File: src/rtl/hdr_pkg.sv
// Shared types and constants for the HDR frame writer: FSM states, FIFO entry
// layout, buffer-rotation helper.
package hdr_pkg;

    typedef enum logic [1:0] {
        ST_IDLE = 2'd0,
        ST_REQ  = 2'd1,
        ST_SWAP = 2'd2
    } wr_state_t;

    localparam int         NUM_BUFS                = 3;
    localparam logic [1:0] RD_FRAME_NONE           = 2'd3;
    localparam int         WORDS_PER_FRAME_DEFAULT = 38400;
    localparam int         IDX_W                   = 16;

    typedef logic [127:0] word_t;

    typedef struct packed {
        logic [4:0] r;
        logic [5:0] g;
        logic [4:0] b;
    } rgb565_t;

    typedef struct packed {
        logic             eof;
        logic [IDX_W-1:0] idx;
        word_t            data;
    } fifo_entry_t;

    // Lowest buffer that is neither being written nor scanned out; a reader
    // index of RD_FRAME_NONE never matches, so only the writer is excluded.
    function automatic logic [1:0] next_buf(input logic [1:0] cur, input logic [1:0] rd);
        logic [1:0] nb;
        nb = 2'd0;
        for (int i = NUM_BUFS - 1; i >= 0; i--) begin
            if (2'(i) != cur && 2'(i) != rd) nb = 2'(i);
        end
        return nb;
    endfunction

endpackage

File: src/rtl/hdr_frame_writer_if.sv
// RAM-controller write port: held request with address/data, busy and ack.
interface hdr_frame_writer_if #(parameter int ADDR_W = 24);

    logic                ram_wr_req;
    logic [ADDR_W-1:0]   ram_wr_addr;
    hdr_pkg::word_t      ram_wr_data;
    logic                ram_busy;
    logic                ram_wr_ack;

    modport master (
        output ram_wr_req, ram_wr_addr, ram_wr_data,
        input  ram_busy, ram_wr_ack
    );

    modport slave (
        input  ram_wr_req, ram_wr_addr, ram_wr_data,
        output ram_busy, ram_wr_ack
    );

endinterface

File: src/rtl/sync_fifo.sv
// Single-clock FIFO with full/empty flags; a pop frees its slot in the same
// cycle, so a push while full is accepted when it coincides with a pop.
module sync_fifo #(
    parameter int WIDTH = 8,
    parameter int DEPTH = 16
) (
    input  logic             clk,
    input  logic             rst_n,
    input  logic             push,
    input  logic [WIDTH-1:0] push_data,
    input  logic             pop,
    output logic [WIDTH-1:0] pop_data,
    output logic             full,
    output logic             empty
);

    localparam int AW = $clog2(DEPTH);

    logic [WIDTH-1:0] mem [DEPTH];
    logic [AW-1:0]    wr_ptr;
    logic [AW-1:0]    rd_ptr;
    logic [AW:0]      count;
    logic             do_push;
    logic             do_pop;

    assign empty    = (count == '0);
    assign full     = (count == (AW+1)'(DEPTH));
    assign do_pop   = pop && !empty;
    assign do_push  = push && (!full || do_pop);
    assign pop_data = mem[rd_ptr];

    always_ff @(posedge clk) begin
        if (do_push) mem[wr_ptr] <= push_data;
    end

    always_ff @(posedge clk or negedge rst_n) begin
        if (!rst_n) begin
            wr_ptr <= '0;
            rd_ptr <= '0;
            count  <= '0;
        end else begin
            if (do_push) wr_ptr <= wr_ptr + 1'b1;
            if (do_pop)  rd_ptr <= rd_ptr + 1'b1;
            case ({do_push, do_pop})
                2'b10:   count <= count + 1'b1;
                2'b01:   count <= count - 1'b1;
                default: count <= count;
            endcase
        end
    end

endmodule

File: src/rtl/hdr_frame_writer.sv
// Write-side triple-buffer frame controller: FIFO-buffered words become held
// RAM write requests. Optional drop counter: define HDR_WR_DROP_CNT_EN.
module hdr_frame_writer
    import hdr_pkg::*;
#(
    parameter int WORDS_PER_FRAME = WORDS_PER_FRAME_DEFAULT,
    parameter int FRAME_STRIDE    = 65536,
    parameter int BASE_ADDR       = 0,
    parameter int ADDR_W          = 24,
    parameter int FIFO_DEPTH      = 16
) (
    input  logic                clk,
    input  logic                rst_n,
    input  logic                wr_req,
    input  word_t               wr_data,
    input  logic [1:0]          rd_frame,
    hdr_frame_writer_if.master  ram,
    output logic [1:0]          last_frame,
    output logic                frame_done,
    output logic                overflow,
    output logic [15:0]         drop_cnt
);

    logic [IDX_W-1:0]  win_cnt;
    logic              win_eof;
    fifo_entry_t       push_entry;
    fifo_entry_t       head;
    logic              fifo_full;
    logic              fifo_empty;
    logic              fifo_pop;
    logic              drop;
    wr_state_t         state;
    wr_state_t         state_nxt;
    logic              load;
    logic              do_swap;
    logic              cur_eof;
    logic              eof_orphan;
    logic [1:0]        cur_buf;
    logic [ADDR_W-1:0] addr_q;
    word_t             data_q;

    function automatic logic [ADDR_W-1:0] word_addr(input logic [1:0] buf_idx,
                                                    input logic [IDX_W-1:0] idx);
        longint a;
        a = longint'(BASE_ADDR) + longint'(buf_idx) * longint'(FRAME_STRIDE) + longint'(idx);
        return ADDR_W'(a);
    endfunction

    assign win_eof    = (win_cnt == IDX_W'(WORDS_PER_FRAME - 1));
    assign push_entry = {win_eof, win_cnt, wr_data};
    assign drop       = wr_req && fifo_full && !fifo_pop;

    sync_fifo #(
        .WIDTH ($bits(fifo_entry_t)),
        .DEPTH (FIFO_DEPTH)
    ) u_fifo (
        .clk       (clk),
        .rst_n     (rst_n),
        .push      (wr_req),
        .push_data (push_entry),
        .pop       (fifo_pop),
        .pop_data  (head),
        .full      (fifo_full),
        .empty     (fifo_empty)
    );

    // Window counter advances on dropped words too, keeping idx frame-aligned.
    always_ff @(posedge clk or negedge rst_n) begin
        if (!rst_n)      win_cnt <= '0;
        else if (wr_req) win_cnt <= win_eof ? '0 : win_cnt + 1'b1;
    end

    always_comb begin
        state_nxt = state;
        load      = 1'b0;
        fifo_pop  = 1'b0;
        do_swap   = 1'b0;
        case (state)
            ST_IDLE: begin
                if (!fifo_empty && !ram.ram_busy) begin
                    load      = 1'b1;
                    state_nxt = ST_REQ;
                end else if (fifo_empty && eof_orphan) begin
                    state_nxt = ST_SWAP;
                end
            end
            ST_REQ: begin
                if (ram.ram_wr_ack) begin
                    fifo_pop  = 1'b1;
                    state_nxt = cur_eof ? ST_SWAP : ST_IDLE;
                end
            end
            ST_SWAP: begin
                do_swap   = 1'b1;
                state_nxt = ST_IDLE;
            end
            default: state_nxt = ST_IDLE;
        endcase
    end

    always_ff @(posedge clk or negedge rst_n) begin
        if (!rst_n) begin
            state      <= ST_IDLE;
            cur_buf    <= 2'd0;
            last_frame <= 2'd2;
            overflow   <= 1'b0;
            eof_orphan <= 1'b0;
        end else begin
            state <= state_nxt;
            if (drop) overflow <= 1'b1;
            // A lost eof still has to close its frame once the FIFO drains.
            if (drop && win_eof) eof_orphan <= 1'b1;
            else if (do_swap)    eof_orphan <= 1'b0;
            if (do_swap) begin
                last_frame <= cur_buf;
                cur_buf    <= next_buf(cur_buf, rd_frame);
            end
        end
    end

    always_ff @(posedge clk or negedge rst_n) begin
        if (!rst_n) begin
            addr_q  <= '0;
            data_q  <= '0;
            cur_eof <= 1'b0;
        end else if (load) begin
            addr_q  <= word_addr(cur_buf, head.idx);
            data_q  <= head.data;
            cur_eof <= head.eof;
        end
    end

    assign ram.ram_wr_req  = (state == ST_REQ);
    assign ram.ram_wr_addr = addr_q;
    assign ram.ram_wr_data = data_q;
    assign frame_done      = (state == ST_SWAP);

`ifdef HDR_WR_DROP_CNT_EN
    always_ff @(posedge clk or negedge rst_n) begin
        if (!rst_n)                           drop_cnt <= '0;
        else if (drop && drop_cnt != 16'hFFFF) drop_cnt <= drop_cnt + 1'b1;
    end
`else
    assign drop_cnt = '0;
`endif

endmodule

File: src/flat_wrapper.sv
// flat-port wrapper written by rule: the top's interface ports become plain ports
module hdr_frame_writer_flat import hdr_pkg::*;
#(
    parameter int WORDS_PER_FRAME = WORDS_PER_FRAME_DEFAULT,
    parameter int FRAME_STRIDE    = 65536,
    parameter int BASE_ADDR       = 0,
    parameter int ADDR_W          = 24,
    parameter int FIFO_DEPTH      = 16
)
  (clk, rst_n, wr_req, wr_data, rd_frame, last_frame, frame_done, overflow, drop_cnt, ram_ram_wr_req, ram_ram_wr_addr, ram_ram_wr_data, ram_ram_busy, ram_ram_wr_ack);
  hdr_frame_writer_if #(.ADDR_W(ADDR_W)) ram_i ();
  input  logic clk;
  input  logic rst_n;
  input  logic wr_req;
  input  word_t wr_data;
  input  logic [1:0] rd_frame;
  output logic [1:0] last_frame;
  output logic frame_done;
  output logic overflow;
  output logic [15:0] drop_cnt;
  output wire logic [$bits(ram_i.ram_wr_req)-1:0] ram_ram_wr_req;
  output wire logic [$bits(ram_i.ram_wr_addr)-1:0] ram_ram_wr_addr;
  output wire logic [$bits(ram_i.ram_wr_data)-1:0] ram_ram_wr_data;
  input wire logic [$bits(ram_i.ram_busy)-1:0] ram_ram_busy;
  input wire logic [$bits(ram_i.ram_wr_ack)-1:0] ram_ram_wr_ack;
  assign ram_ram_wr_req = ram_i.ram_wr_req;
  assign ram_ram_wr_addr = ram_i.ram_wr_addr;
  assign ram_ram_wr_data = ram_i.ram_wr_data;
  assign ram_i.ram_busy = ram_ram_busy;
  assign ram_i.ram_wr_ack = ram_ram_wr_ack;
  hdr_frame_writer #(.WORDS_PER_FRAME(WORDS_PER_FRAME), .FRAME_STRIDE(FRAME_STRIDE), .BASE_ADDR(BASE_ADDR), .ADDR_W(ADDR_W), .FIFO_DEPTH(FIFO_DEPTH)) u_core (.clk(clk), .rst_n(rst_n), .wr_req(wr_req), .wr_data(wr_data), .rd_frame(rd_frame), .ram(ram_i), .last_frame(last_frame), .frame_done(frame_done), .overflow(overflow), .drop_cnt(drop_cnt));
endmodule
File: config.mk
export PLATFORM = ihp-sg13g2
export DESIGN_NAME = hdr_frame_writer_flat
export DESIGN_NICKNAME = d
export VERILOG_FILES = /design/src/rtl/hdr_pkg.sv /design/src/rtl/hdr_frame_writer_if.sv /design/src/rtl/sync_fifo.sv /design/src/rtl/hdr_frame_writer.sv /design/src/flat_wrapper.sv
export SDC_FILE = /design/constraint.sdc
export NUM_CORES = 2
export LEC_CHECK = 0
export ABC_AREA = 1
export ABC_CLOCK_PERIOD_IN_PS = 2100
export BUFFER_PORTS_ARGS = -buffer_cell sg13g2_buf_2
export CORE_MARGIN = 20
export CORE_UTILIZATION = 62
export DETAILED_ROUTE_END_ITERATION = 8
export PLACE_DENSITY_LB_ADDON = 0.25
export SETUP_SLACK_MARGIN = 0.2
export SYNTH_ARGS = -nofsm -noshare
export SYNTH_HDL_FRONTEND = slang
export SYNTH_SLANG_ARGS = --single-unit
export TNS_END_PERCENT = 30
File: constraint.sdc
create_clock -name clk -period 2.1 [get_ports clk]
set_input_delay 0.525 -clock clk [delete_from_list [all_inputs] [get_ports clk]]
set_output_delay 0.525 -clock clk [all_outputs]
set_load 0.02 [all_outputs]
==> flow_metrics.tcl <==
set metrics [dict create \
    io-pin-count 308 \
    num_rows 159 \
    p_leak_nw 8380 \
    core-area_um2 363000 \
    worstPathCellList "inv_4 > nor3_2 > nor2_2 > nand3_1 > nand2_2 > buf_8 > nor3_2 > buf_1 > buf_1 > nand2_2 > buf_4 > buf_8 > buf_1 > nand2_1 > o21ai_1" \
    portBuffers 285 \
    fmax_mhz 553 \
    critPathMaxFanout 8 \
    hold_slack_ns 0.239 \
    grt_pass1_wl_mm 732 \
    final_cell_area_um2 259000 \
    syn-instance-count 12400 \
    detail-route-antenna-nets 0 \
    required_ns 2.44 \
    r2r_setup_slack_ns 0.29 \
    place.gp.congestion 0.490 \
    fillers 16100 \
    drv_fanout 1 \
    wl_metal2_mm 248 \
    metal3_length_mm 213 \
    min_path_type "input port to flop" \
    period_share_pct 86.1 \
    fin_nets 16400 \
    pre_cts_slack_ns -0.356 \
    final_common_cell "o21ai_1" \
    insertion_delay_ns 0.48 \
    skew_ns 0.0162 \
    drv_slew 0 \
    drtPass1Iterations 5 \
    yosysSeqAreaShare_pct 54.0 \
    cpMaxStageDelayCell "dfrbpq_2" \
    cts.sinks 2504 \
    wl_per_cell_um 29.8 \
    routed_wl_mm 486 \
    antenna_found_initial 1 \
    ir_worst_vdd_mv 33.6 \
    tightest_slew_ns 0.346 \
    grt_usage_pct 14.5 \
    max-cap-violations 0 \
    floorplan.die_area_um2 416000 \
    vias 99900 \
    cts_buffers 394 \
    hpwl_mm 367 \
    htree_levels 6 \
    layout_common_cells "o21ai_1, dfrbpq_1, tiehi, nand2_1, buf_1" \
    die-height_um 645 \
    ctsHoldBuffers 0 \
    p_per_area_nw_per_um2 756 \
    grt_overflow 0 \
    dr_wl_metal4_mm 25.1 \
    start_util_pct 62.5 \
    fp.dieW_um 645 \
    grt_start_max_net_pins 17 \
    regArea_um2 123000 \
    yosys_warnings 1 \
    startpoint_type "flop" \
    rsz0062_at_grt "true" \
    vias_per_cell 6.13 \
    totalPowerFinal_mw 196 \
    hold_violations 0 \
    drive_gt1_share_pct 13.4 \
    cts_root_buf "buf_16" \
    clock_path_buffers 4 \
    ys_types 35 \
    outcome "finished, violations left" \
    tns_ns 0 \
    antennaDiodeCount 0 \
    tap-cell-count 0 \
    multi_input_area_um2 75000 \
    max_stage_delay_ns 0.21 \
    slew_headroom_pct 86.2 \
    crit_top_cell "buf_1" \
    clk_pin_slew_worst_paths_ns 0.02 \
    period_minus_slack_ns 1.81 \
    path_class "flop to flop" \
    cts_tree "built" \
    grt_pass1_vias 99100 \
    crit_arrival_ns 2.14 \
    violations "max-fanout violations" \
    crit_path_end_kind "flop" \
    drc 0 \
    fin_ws_ns 0.292 \
    ys_ff_latch 2504 \
    syn_area_per_cell_um2 18.3 \
    drt_iter0_drc 6598 \
    placed_area_um2 241000 \
    syn_to_final_growth_pct 14.2 \
    final-setup-viol-count 0 \
    highest_layer "Metal5" \
    synthesis.area_um2 227000 \
]
## report_power, final
| part | switching [mW] | internal (mW) |
|---|---|---|
| clock network | 14.5 | 27.8 |
| registers | 8.08 | 93.7 |
| logic | 31.1 | 20.7 |
## synthesized netlist by cell type
cell type  count  area [um2]
nand3_1      892        8090
and3_1         1        12.7
nor3_1        45         408
buf_8         98        2310
a21o_1        78         991
xnor2_1       20         290
nor2b_2        2        25.4
a221oi_1     151        2190
xor2_1         2        29.0
nor2_1       356        2580
and2_1        30         272
buf_1        358        2600
buf_16       444       20100
buf_2        243        2200
nor2b_1       42         381
nand3b_1       1        12.7
nor2_2         8        87.1
buf_4         68         987
inv_2          3        21.8
nor4_1         6        65.3
inv_4          4        43.5
nand2b_1     785        7120
tielo          1        7.26
dfrbpq_1    2504      123000
a22oi_1      205        2220
inv_1        201        1090
a21oi_1      495        4490
nand2_2      515        5610
nor4_2         1        21.8
nor3_2         6        98.0
nand2_1     2128       15400
o21ai_1     2693       24400
nand4_1        3        32.7
tiehi          1        7.26
a21oi_2        1        14.5
## path summary, 6_finish.rpt
kind	start	endpoint	depth (start not counted)
min in group asynchronous	rst_n	u_core.ram.ram_wr_data[7]$_DFFE_PN0P_	1
setup reg to reg	u_core.state[0]$_DFFE_PN0P_	u_core.u_fifo.mem[14][0]$_DFFE_PP_	15
max in group asynchronous	rst_n	u_core.u_fifo.count[1]$_DFFE_PN0P_	4
hold reg to reg	u_core.u_fifo.mem[8][10]$_DFFE_PP_	u_core.u_fifo.mem[8][10]$_DFFE_PP_	2
setup / recovery	u_core.state[0]$_DFFE_PN0P_	u_core.u_fifo.mem[14][0]$_DFFE_PP_	15
hold / removal	wr_data[126]	u_core.u_fifo.mem[2][126]$_DFFE_PP_	3
## metrics by stage
stage,cells,util (%)
after global placement,15900,66.2
after CTS,16300,71.3
after global routing,16300,71.3
after detailed placement,15900,66.3
final,16300,71.3
after floorplan,14700,-
## final cells by class
| type | instances | area share, % |
|---|---|---|
| clock buffer | 401 | 7.02 |
| inverter | 208 | 0.449 |
| multi-input combinational | 8466 | 28.9 |
| sequential | 2504 | 47.3 |
| tie | 2342 | 6.56 |
| timing repair buffer | 2377 | 9.74 |
## sequential cells by signal, indices dropped and copies added (netlist names), 4 cells and up
signal,count
u_core.ram.ram_wr_addr,18
u_core.ram.ram_wr_data,128
u_core.u_fifo.count,5
u_core.u_fifo.mem,2320
u_core.u_fifo.rd_ptr,4
u_core.u_fifo.wr_ptr,4
u_core.win_cnt,16
## repair_timing
item / 4_1_cts / 5_1_grt
pin swaps: 0 / 5
gates resized for setup: 7 / 59
endpoints found under the setup margin: 58 / 224
endpoints found under the hold margin: 0 / 0
setup buffers: 1 / 3
## cells by family after synthesis
family	Yosys count	synth area share, %
simple gates	4821	17.7
xor+xnor	22	0.141
other cells	2	0.00639
compound gates	3623	15.1
buf+inv	1419	13.0
flops	2504	54.0
## critical path, delay by kind of cell (launching register included)
| family | cells | cell delay [ns] |
|---|---|---|
| AOI/OAI and AO/OA | 1 | 0.07 |
| and+or+nand+nor | 7 | 0.60 |
| DFF | 1 | 0.21 |
| buffers and inverters | 7 | 0.79 |
## metal layers
layer | up-vias | GRT usage (%)
Metal3 | 3693 | 23.1
Metal1 | 49300 | -
Metal4 | 44 | 0.534
Metal5 | - | 0
Metal2 | 46900 | 35.5
No activity file was read; power rests on OpenSTA's default activity.
